==> config.mk <==
export PLATFORM = asap7
export DESIGN_NAME = fifo_ctrl
export DESIGN_NICKNAME = d
export VERILOG_FILES = /design/src/rtl/fifo_ctrl.sv
export SDC_FILE = /design/constraint.sdc
export NUM_CORES = 1
export LEC_CHECK = 0
export BUFFER_PORTS_ARGS = -buffer_cell BUFx4_ASAP7_75t_R
export CAP_MARGIN = 40
export CORE_UTILIZATION = 46
export CORNER = TC
export CTS_CLUSTER_DIAMETER = 5
export DETAILED_ROUTE_END_ITERATION = 12
export GPL_ROUTABILITY_DRIVEN = 0
export HOLD_SLACK_MARGIN = 12.0
export PLACE_DENSITY = 0.78
export SETUP_SLACK_MARGIN = 10.0
export SYNTH_ARGS = -nofsm -noshare
export SYNTH_HDL_FRONTEND = slang
export SYNTH_SLANG_ARGS = --single-unit
==> constraint.sdc <==
# times in ps, capacitances in fF
create_clock -name clk -period 290 [get_ports clk]
set_input_delay 0 -clock clk [delete_from_list [all_inputs] [get_ports clk]]
set_output_delay 0 -clock clk [all_outputs]
set_load 10 [all_outputs]
==> src/rtl/fifo_ctrl.sv <==
// fifo_ctrl: wrap-bit pointer/flag controller driving a FIFO storage array.
// Define FIFO_ERR_FLAGS_EN to build the sticky overflow/underflow flags.
module fifo_ctrl #(
   parameter int FIFO_ADDRESS_SIZE = 2,
   parameter int MEMORY_DEPTH      = 4
) (
   input  logic                       clk,
   input  logic                       rst,
   input  logic                       push,
   input  logic                       pop,
   output logic                       cw_en,
   output logic                       cr_en,
   output logic [FIFO_ADDRESS_SIZE:0] w_ptr,
   output logic [FIFO_ADDRESS_SIZE:0] r_ptr,
   output logic                       full,
   output logic                       empty,
   output logic [FIFO_ADDRESS_SIZE:0] count,
   output logic                       rvalid,
   output logic                       overflow,
   output logic                       underflow
);
   localparam int A = FIFO_ADDRESS_SIZE;
   localparam logic [A:0] ONE = 1;
   logic [A:0] r_wptr, r_rptr, r_count;
   logic       r_rvalid;
   logic       w_full, w_empty;
   if (MEMORY_DEPTH != (1 << FIFO_ADDRESS_SIZE)) begin : g_bad_depth
      $error("fifo_ctrl: MEMORY_DEPTH must equal 2**FIFO_ADDRESS_SIZE");
   end
   always_comb begin
      w_empty = r_wptr == r_rptr;
      w_full  = (r_wptr[A] != r_rptr[A]) && (r_wptr[A-1:0] == r_rptr[A-1:0]);
   end
   // enables are forced low while reset is held so the memory sees no access
   assign cw_en  = push & ~w_full & ~rst;
   assign cr_en  = pop & ~w_empty & ~rst;
   assign w_ptr  = r_wptr;
   assign r_ptr  = r_rptr;
   assign full   = w_full;
   assign empty  = w_empty;
   assign count  = r_count;
   assign rvalid = r_rvalid;
   always_ff @(posedge clk or posedge rst) begin
      if (rst) begin
         r_wptr   <= '0;
         r_rptr   <= '0;
         r_count  <= '0;
         r_rvalid <= 1'b0;
      end else begin
         if (cw_en) r_wptr <= r_wptr + ONE;
         if (cr_en) r_rptr <= r_rptr + ONE;
         r_count  <= r_count + {{A{1'b0}}, cw_en} - {{A{1'b0}}, cr_en};
         r_rvalid <= cr_en;
      end
   end
`ifdef FIFO_ERR_FLAGS_EN
   logic r_ovf, r_unf;
   always_ff @(posedge clk or posedge rst) begin
      if (rst) begin
         r_ovf <= 1'b0;
         r_unf <= 1'b0;
      end else begin
         if (push & w_full) r_ovf <= 1'b1;
         if (pop & w_empty) r_unf <= 1'b1;
      end
   end
   assign overflow  = r_ovf;
   assign underflow = r_unf;
`else
   assign overflow  = 1'b0;
   assign underflow = 1'b0;
`endif
endmodule
==> asap7_excerpts/config.mk <==
# From asap7/config.mk (excerpt)
# A value set with ?= is a default, which the design's own settings replace.
export DONT_USE_CELLS          = *x1p*_ASAP7* *xp*_ASAP7*
export DONT_USE_CELLS          += SDF* ICG*
export IO_PLACER_H             ?= M4
export IO_PLACER_V             ?= M5
export MIN_ROUTING_LAYER       ?= M2
export MIN_CLK_ROUTING_LAYER   ?= M4
export MAX_ROUTING_LAYER       ?= M7
==> asap7_excerpts/tech.lef <==
# From asap7/lef/asap7_tech_1x_201209.lef (excerpt)
LAYER M1
  TYPE ROUTING ;
  DIRECTION VERTICAL ;
  PITCH 0.036 ;
  WIDTH 0.018 ;
END M1
LAYER M2
  TYPE ROUTING ;
  DIRECTION HORIZONTAL ;
  WIDTH 0.018 ;
  PITCH 0.045 0.036 ;
END M2
LAYER M3
  TYPE ROUTING ;
  DIRECTION VERTICAL ;
  PITCH 0.036 ;
  WIDTH 0.018 ;
END M3
LAYER M4
  TYPE ROUTING ;
  DIRECTION HORIZONTAL ;
  PITCH 0.048 ;
  WIDTH 0.024 ;
END M4
LAYER M5
  TYPE ROUTING ;
  DIRECTION VERTICAL ;
  PITCH 0.048 ;
  WIDTH 0.024 ;
END M5
LAYER M6
  TYPE ROUTING ;
  DIRECTION HORIZONTAL ;
  PITCH 0.064 ;
  WIDTH 0.032 ;
END M6
LAYER M7
  TYPE ROUTING ;
  DIRECTION VERTICAL ;
  PITCH 0.064 ;
  WIDTH 0.032 ;
  TYPE ROUTING ;
  DIRECTION VERTICAL ;
END M7
# From asap7/lef/asap7sc7p5t_28_R_1x_220121a.lef (excerpt)
SITE asap7sc7p5t
  CLASS CORE ;
  SIZE 0.054 BY 0.270 ;
END asap7sc7p5t
==> asap7_excerpts/setRC.tcl <==
# From asap7/setRC.tcl (excerpt)
# Resistance in kohm and capacitance in fF, per um of wire. Final timing uses extracted values instead.
set_layer_rc -layer M2 -resistance 4.62311E-02 -capacitance 1.84542E-01
set_layer_rc -layer M3 -resistance 3.63251E-02 -capacitance 1.53955E-01
set_layer_rc -layer M4 -resistance 2.03083E-02 -capacitance 1.89434E-01
set_layer_rc -layer M5 -resistance 1.93005E-02 -capacitance 1.71593E-01
set_layer_rc -layer M6 -resistance 1.18619E-02 -capacitance 1.76146E-01
set_layer_rc -layer M7 -resistance 1.25311E-02 -capacitance 1.47030E-01
set_wire_rc -signal -resistance 3.23151E-02 -capacitance 1.73323E-01
set_wire_rc -clock -resistance 5.13971E-02 -capacitance 1.44549E-01
==> asap7_excerpts/cells.lib <==
/* An excerpt, not the whole library; the values are those that the flow read. Cells: for some kinds
   of gate, the type with the most instances after synthesis. Some cells of the worst setup path
   after layout are included. Some of that path's arcs have their delay table, in full. Of an arc's
   conditions, only those that set its delay on the path are kept. All files have the units and
   conditions of the first. Everything else is left out. */
/* asap7/lib/NLDM/asap7sc7p5t_INVBUF_RVT_TT_nldm_220122.lib.gz */
library (asap7sc7p5t_INVBUF_RVT_TT_nldm_211120) {
  delay_model : table_lookup;
  capacitive_load_unit (1,ff);
  leakage_power_unit : "1pW";
  time_unit : "1ps";
  voltage_unit : "1V";
  nom_temperature : 25;
  nom_voltage : 0.7;
  operating_conditions (PVT_0P7V_25C) {
    process : 1;
    temperature : 25;
    voltage : 0.7;
  }
  cell (INVx1_ASAP7_75t_R) {
    area : 0.04374;
    leakage_power () {
      value : 51.1588;
    }
    pin (Y) {
      direction : output;
      function : "!A";
      max_capacitance : 46.08;
    }
    pin (A) {
      direction : input;
      capacitance : 0.619928;
    }
  }
}
/* asap7/lib/NLDM/asap7sc7p5t_SEQ_RVT_TT_nldm_220123.lib */
library (asap7sc7p5t_SEQ_RVT_TT_nldm_220123) {
  cell (DFFASRHQNx1_ASAP7_75t_R) {
    area : 0.37908;
    leakage_power () {
      value : 288.555;
    }
    pin (QN) {
      direction : output;
      function : "IQN";
      max_capacitance : 46.08;
    }
    pin (CLK) {
      direction : input;
      capacitance : 0.462899;
    }
    pin (D) {
      direction : input;
      capacitance : 0.561679;
    }
    pin (RESETN) {
      direction : input;
      capacitance : 0.73979;
    }
    pin (SETN) {
      direction : input;
      capacitance : 1.07945;
    }
    ff (IQN,IQNN) {
      clear : "!SETN";
      clocked_on : "CLK";
      next_state : "!D";
      preset : "!RESETN";
    }
  }
}
/* asap7/lib/NLDM/asap7sc7p5t_SIMPLE_RVT_TT_nldm_211120.lib.gz */
library (asap7sc7p5t_SIMPLE_RVT_TT_nldm_211120) {
  lu_table_template (delay_template_7x7_x1) {
    variable_1 : input_net_transition;
    variable_2 : total_output_net_capacitance;
  }
  cell (AND2x2_ASAP7_75t_R) {
    area : 0.08748;
    leakage_power () {
      value : 149.786;
    }
    pin (Y) {
      direction : output;
      function : "(A * B)";
      max_capacitance : 92.16;
    }
    pin (A) {
      direction : input;
      capacitance : 0.483326;
    }
    pin (B) {
      direction : input;
      capacitance : 0.526322;
    }
  }
  cell (NAND2x1_ASAP7_75t_R) {
    area : 0.08748;
    leakage_power () {
      value : 91.2355;
    }
    pin (Y) {
      direction : output;
      function : "(!A) + (!B)";
      max_capacitance : 46.08;
    }
    pin (A) {
      direction : input;
      capacitance : 0.990183;
    }
    pin (B) {
      direction : input;
      capacitance : 0.990331;
    }
  }
  cell (OR4x1_ASAP7_75t_R) {
    area : 0.10206;
    pin (Y) {
      direction : output;
      function : "(A) + (B) + (C) + (D)";
      max_capacitance : 46.08;
      timing () {
        related_pin : "B";
        timing_sense : positive_unate;
        timing_type : combinational;
        cell_fall (delay_template_7x7_x1) {
          index_1 ("5, 10, 20, 40, 80, 160, 320");
          index_2 ("0.72, 1.44, 2.88, 5.76, 11.52, 23.04, 46.08");
          values ( \
            "34.338, 38.4063, 45.0185, 56.0514, 75.7499, 113.464, 188.187", \
            "35.3552, 39.434, 46.0291, 57.0658, 76.7878, 114.492, 189.221", \
            "37.5363, 41.6042, 48.1986, 59.2439, 78.9521, 116.69, 191.4", \
            "42.1769, 46.2311, 52.866, 63.899, 83.5631, 121.275, 196.013", \
            "49.3899, 53.6617, 60.4896, 71.8317, 91.7006, 129.451, 204.191", \
            "60.6361, 65.0833, 72.185, 83.6649, 103.801, 142.077, 216.887", \
            "78.3083, 83.2131, 90.7215, 102.581, 122.955, 161.18, 236.412" \
          );
        }
      }
    }
    pin (A) {
      direction : input;
      capacitance : 0.596175;
    }
    pin (B) {
      direction : input;
      capacitance : 0.551855;
    }
    pin (C) {
      direction : input;
      capacitance : 0.547777;
    }
    pin (D) {
      direction : input;
      capacitance : 0.567232;
    }
  }
  cell (XNOR2x1_ASAP7_75t_R) {
    area : 0.17496;
    pin (Y) {
      direction : output;
      function : "(A * B) + (!A * !B)";
      max_capacitance : 46.08;
      timing () {
        related_pin : "A";
        timing_sense : positive_unate;
        timing_type : combinational;
        when : "B";
        cell_fall (delay_template_7x7_x1) {
          index_1 ("5, 10, 20, 40, 80, 160, 320");
          index_2 ("0.72, 1.44, 2.88, 5.76, 11.52, 23.04, 46.08");
          values ( \
            "17.6996, 19.9394, 24.0637, 32.0966, 48.2442, 80.7502, 145.909", \
            "19.3918, 21.6212, 25.8281, 33.9543, 50.0417, 82.5506, 147.715", \
            "22.6639, 24.9484, 29.152, 37.3107, 53.5036, 86.0182, 151.183", \
            "27.9816, 30.2574, 34.5572, 42.8573, 59.1928, 91.6525, 156.847", \
            "35.312, 37.8061, 42.2731, 50.5731, 66.8038, 99.382, 164.512", \
            "45.2438, 47.9869, 52.6594, 61.1154, 77.5503, 110.139, 175.076", \
            "58.4098, 61.5383, 66.6368, 75.4158, 91.9182, 124.48, 189.388" \
          );
        }
      }
    }
    pin (A) {
      direction : input;
      capacitance : 1.51956;
    }
    pin (B) {
      direction : input;
      capacitance : 1.51635;
    }
  }
  cell (XNOR2x2_ASAP7_75t_R) {
    area : 0.16038;
    leakage_power () {
      value : 236.537;
    }
    pin (Y) {
      direction : output;
      function : "(A * B) + (!A * !B)";
      max_capacitance : 92.16;
    }
    pin (A) {
      direction : input;
      capacitance : 0.972655;
    }
    pin (B) {
      direction : input;
      capacitance : 0.940348;
    }
  }
}
* Word-level counts from Yosys, hierarchy flattened *
Cells that the tools add are included.

word-level totals
  register bits = 10
  bits in latches = 0
  RAM bits = 0
  memory bits (read-only) = 0
  memories kept = 0

cells by class
  add/sub/neg operators = 4
  multipliers = 0
  divide/modulo/power cells = 0
  order comparisons = 0
  eq/ne operators = 3
  shift operators = 0
  muxes and demuxes = 0
  bitwise operators = 7
  reductions and logical operators = 1

operator list
  cell                 count
  $add 3x1->3 const B  2
  $and 1x1->1          4
  $add 3x1->3          1
  $eq 3x3->1           1
  $not 1->1            3
  $sub 3x1->3          1
  $eq 2x2->1           1
  $logic_and 1x1->1    1
  $ne 1x1->1           1

* Depth between registers and ports, before layout *
  word-level depth = 7
  gate-level depth with buffers = 8
  gate-level depth less buffers = 7

* Worst setup path after synthesis *
Ideal clock, no wire load.

  path type = reg2reg
  from = register r_wptr[0], in the netlist w_ptr[0]
  to = register r_count[2], in the netlist count[2]
  setup time = 19.6 ps
  data arrival time = 333.6 ps
  slack = -63.3 ps
  stages on the path, launching flop included = 9
  path buffers = 1
  period minus slack after synthesis = 353.3 ps
  cells stage by stage = DFFASRHQNx1 -> XNOR2x1 -> AND3x1 -> BUFx3 -> NOR2x2 -> AND2x2 -> FAx1 -> XNOR2x2 -> XNOR2x2

between the ends
  elaborated cells on any way between the ends = 11
  classes of those cells = add/sub: 2; eq/ne: 2; bitwise: 6; reduce/logical: 1

RTL lines
  element                   line  source
  start: declaration        24    logic [A:0] r_wptr, r_rptr, r_count;
  start signal: assignment  50    if (cw_en) r_wptr <= r_wptr + ONE;
  $eq 3x3->1                31    w_empty = r_wptr == r_rptr;
  via empty                 16    output logic empty,
  $not 1->1                 36    assign cr_en = pop & ~w_empty & ~rst;
  $and 1x1->1 (2 in a row)  36
  via cr_en                 12    output logic cr_en,
  $sub 3x1->3               52    r_count <= r_count + {{A{1'b0}}, cw_en} - {{A{1'b0}}, cr_en};
  end signal: assignment    52
  end: declaration          24

The timed path passes the listed nets, and every way through them passes these cells.
A chain may end at the register's enable or synchronous reset.

* Final worst setup path *
  from = register r_rptr[0], in the netlist r_ptr[0]
  to = register r_count[2], in the netlist count[2]

between the ends
  longest elaborated chain between the ends = 7
  elaborated cells on any way between the ends = 11
  classes of those cells = add/sub: 2; eq/ne: 2; bitwise: 6; reduce/logical: 1

ends and longest elaborated chain
  element                   line  source
  start: declaration        24
  start signal: assignment  51    if (cr_en) r_rptr <= r_rptr + ONE;
  $eq 2x2->1                32    w_full = (r_wptr[A] != r_rptr[A]) && (r_wptr[A-1:0] == r_rptr[A-1:0]);
  $logic_and 1x1->1         32
  $not 1->1                 35    assign cw_en = push & ~w_full & ~rst;
  $and 1x1->1 (2 in a row)  35
  $add 3x1->3               52
  $sub 3x1->3 *             52

Every way passes the cells marked *; elsewhere a longest branch is shown, timed or not.

* Use of the excerpt's cells after synthesis *
cells by type
  cell type         count  total area (um^2)
  DFFASRHQNx1       10     3.791
  INVx1             10     0.437
  XNOR2x2           7      1.123
  XNOR2x1           4      0.700
  AND2x2            3      0.262
  NAND2x1           3      0.262
  OR4x1             2      0.204
  other types (17)  22     2.158
  total             61     8.938

* Slew, load and delay along the final worst setup path *
Extracted parasitics: loads include the wires, and delays are computed at the effective capacitance, not at the whole load.

launch
  path type = reg2reg
  clock arrival at the launching flip-flop = 39.1 ps

arcs
  cell type    pins       transitions   input wire delay (ps)  slew at the input (ps)  load capacitance (fF)  arc delay (ps)  arrival at the output (ps)
  DFFASRHQNx1  CLK -> QN  rise -> fall  0.0                    19.1                    2.54                   69.7            108.7
  XNOR2x1      A -> Y     fall -> fall  0.4                    36.4                    3.02                   33.9            143.0
  AND2x2       B -> Y     fall -> fall  0.2                    27.7                    1.25                   26.4            169.7
  OR4x1        B -> Y     fall -> fall  0.1                    9.6                     0.72                   35.2            205.0
  OA21x2       B -> Y     fall -> fall  0.1                    13.9                    1.53                   20.3            225.4
  FAx1         CI -> CON  fall -> rise  0.1                    11.7                    1.03                   23.1            248.5
  XNOR2x2      B -> Y     rise -> fall  0.1                    39.2                    0.94                   40.7            289.3
  XNOR2x2      B -> Y     fall -> rise  0.1                    10.3                    0.78                   28.3            317.7

end of the path
  data arrival time = 317.7 ps
  required time = 311.6 ps
  slack = -6.1 ps

==> metrics.yaml <==
port_buffers: 17
finish.net_count: 105
via_per_inst: 4.646
fin_worst_skew_ps: 2.707
cts.reportedPaths.clkPinSlew_ps: 19
maximum_number_of_pins_on_one_net_before_global_route_repair: 11
yosys.area_share.adder_pct: 2.284
grt_setup_unrepaired: "yes"
m4_length_um: 14
detail_route.drc_violations: 0
diodes: 0
crit_chain: "XNOR2x1 -> AND2x2 -> OR4x1 -> OA21x2 -> FAx1 -> XNOR2x2 -> XNOR2x2"
period_share_pct: 102.1
synthesized_area_fraction_occupied_by_ao_oa_aoi_and_oai_cells_pct: 5.710
start_kind: "flop"
synth_cells: 61
globalRouteTotalUtil_pct: 5.205
boundaryPins: 20
floorplan.initialDensity_pct: 47.30
failed_checks: "setup timing"
netlist_area_sq_um: 8.938
pwr_density_cell_nw_per_um2: 35250
slew_headroom_pct: 85.91
synth_comb_area_leader: "XOR/XNOR gates"
holdCritPathClass: "in2reg"
core_region_sq_um: 18.90
crit_path_frequent_cell: "XNOR2x2_ASAP7_75t_R"
tritoncts: "done"
grt_pass1_vias: 607
synth_seq_area_share_pct: 42.41
antenna_violating_nets_left: 0
place_worst_setup_slack_ps: -11.54
hpwl_um: 123.5
cts_inserted_buffers: 3
cpLargestDelayFamily: "XOR/XNOR gates"
path_type_of_the_worst_setup_path: "reg2reg"
post_synth_xor_area_fraction_pct: 22.19
critical_path_required_ps: 312
p_leak_nw: 9.051
report.power.total_w: 0.0004538
final_layout_size_suffix_gt1_share_pct: 48.98
synth-simple-area-share_pct: 16.64
die-width_um: 6.407
grt_first_pass_wirelength_um: 263
final-max-slew-violation-count: 0
drv.max_cap_violation_count: 0
timing.final.hold_violations: 0
netlist-cell-type-count: 24
h_tree_depth: 1
final_critical_path_setup_slack_ps: -6.149
setup_violations: 1
firstDrtPassIters: 2
critical_path_arrival_ps: 318
synth.yosys.warnings: 1
cts_buffer_depth: 2
route.final.wire_length_um: 156
most_frequent_cells_in_the_layout: "BUFx4_ASAP7_75t_R, INVx1_ASAP7_75t_R, DFFASRHQNx1_ASAP7_75t_R, TIEHIx1_ASAP7_75t_R, BUFx3_ASAP7_75t_R"
m2Wirelength_um: 55
die_area_sq_um: 41.05
hold_slack_ps: 21.45
layout.cells.most_common: "BUFx4_ASAP7_75t_R"
ys_seq_elements: 10
dieHeight_um: 6.407
m3WireLength_um: 79
worstPathMaxFanout: 4
route.vias.total: 604
max_slew.worst_pin.slew_ps: 45.08
critPathSlowestCell: "DFFASRHQNx1_ASAP7_75t_R"
run_status: "finished, violations left"
worst_setup_path_end_kind: "flop"
max_stage_delay_ps: 70
clock-root-buffer: "BUFx2_ASAP7_75t_R"
crit_buf_inv: 0
post_place_cell_area_sq_um: 12.25
synth_area_per_cell_sq_um: 0.1465
flow.area_growth_from_synthesis_pct: 44.04
global_route.overflow_total: 0
floorplan.rows: 16
number_of_sinks_on_the_clock_net: 10
detailedRoute.firstIterationViolations: 1
final_period_minus_worst_setup_slack_ps: 296.1
routed_wire_per_std_cell_um: 1.200
stdcell_area_sq_um: 12.87
max_clock_freq_mhz: 3377
peakVddDrop_v: 0.009913
insertion_delay_ps: 39
report_power, final:
group          internal (W)  leakage [nW]  switching (W)
Clock             0.0000107         0.205      0.0000131
Combinational      0.000148          7.07       0.000192
Sequential        0.0000729          1.78      0.0000173
Total              0.000231          9.05       0.000222
per-layer routing:
metal  global-route usage [%]  vias up  part of all wire [%]
M1                          -      234                     -
M2                      9.954      324                    35
M3                      10.34       34                    51
M4                      2.551       12                   9.0
M5                      2.720        0                   3.8
M6                          0        0                     0
M7                          0        -                     0
cells in the mapped netlist:
master | instances | area (sq um)
AND3x1_ASAP7_75t_R | 2 | 0.1750
AND2x2_ASAP7_75t_R | 3 | 0.2624
NOR2x1_ASAP7_75t_R | 1 | 0.08748
BUFx6f_ASAP7_75t_R | 1 | 0.1458
TIELOx1_ASAP7_75t_R | 1 | 0.04374
TIEHIx1_ASAP7_75t_R | 1 | 0.04374
XNOR2x2_ASAP7_75t_R | 7 | 1.123
INVx1_ASAP7_75t_R | 10 | 0.4374
NOR2x2_ASAP7_75t_R | 1 | 0.1458
DFFASRHQNx1_ASAP7_75t_R | 10 | 3.791
AO32x1_ASAP7_75t_R | 1 | 0.1166
AO21x1_ASAP7_75t_R | 2 | 0.1750
XOR2x2_ASAP7_75t_R | 1 | 0.1604
OR4x1_ASAP7_75t_R | 2 | 0.2041
XNOR2x1_ASAP7_75t_R | 4 | 0.6998
OA21x2_ASAP7_75t_R | 1 | 0.1021
BUFx2_ASAP7_75t_R | 2 | 0.1458
INVx2_ASAP7_75t_R | 1 | 0.05832
OR2x2_ASAP7_75t_R | 2 | 0.1750
OAI21x1_ASAP7_75t_R | 1 | 0.1166
NAND2x1_ASAP7_75t_R | 3 | 0.2624
FAx1_ASAP7_75t_R | 1 | 0.2041
BUFx3_ASAP7_75t_R | 1 | 0.08748
OR3x1_ASAP7_75t_R | 2 | 0.1750
tightest hold or removal path, cell delays in order:
cell                 delay, ps
BUFx4_ASAP7_75t_R           21
OAI21x1_ASAP7_75t_R          8
AO21x1_ASAP7_75t_R          19
XNOR2x2_ASAP7_75t_R         25
area by class of cell:
type | count | area, sq um
Sequential cell | 10 | 3.791
Multi-Input combinational cell | 34 | 4.257
Timing Repair Buffer | 28 | 2.654
Tap cell | 32 | 0.9331
Tie cell | 12 | 0.5249
Clock buffer | 3 | 0.2187
Fill cell | 102 | 6.022
Inverter | 11 | 0.4957
repair_timing:
action,CTS,global route
setup endpoints to repair,1,1
hold buffers,3,0
setup buffers,1,1
gates resized for setup,1,0
hold endpoints to repair,10,0
pin swaps,1,1
through the flow:
stage	TNS [ps]	utilization, %	cells
3_5_place_dp	-11.54	64.81	122
4_1_cts	-5.102	67.67	129
3_3_place_gp	-6.782	64.81	122
2_1_floorplan	-49.82	-	71
5_1_grt	-11.66	68.13	130
6_report	-6.149	68.13	130
cell families after synthesis:
kind of cell,count (synthesis)
buffers and inverters,15
flip-flops,10
other,2
AO/OA/AOI/OAI,5
AND/OR/NAND/NOR,16
XOR/XNOR,12
adder cells (fa/ha/maj),1
flip-flops by register name (all words and copies together), names as in the netlist:
name	cells
count	3
r_ptr	3
rvalid	1
w_ptr	3
final timing paths:
check,startpoint,end,slack [ps],cells after the start
min in group asynchronous,rst,r_ptr[0],28,5
min,pop,count[0],21,4
max reg2reg,r_ptr[0],count[2],-6,7
min reg2reg,count[2],count[2],79,2
max in group asynchronous,rst,w_ptr[2],240,5
max,r_ptr[0],count[2],-6,7
No activity file was read; power rests on OpenSTA's default activity.
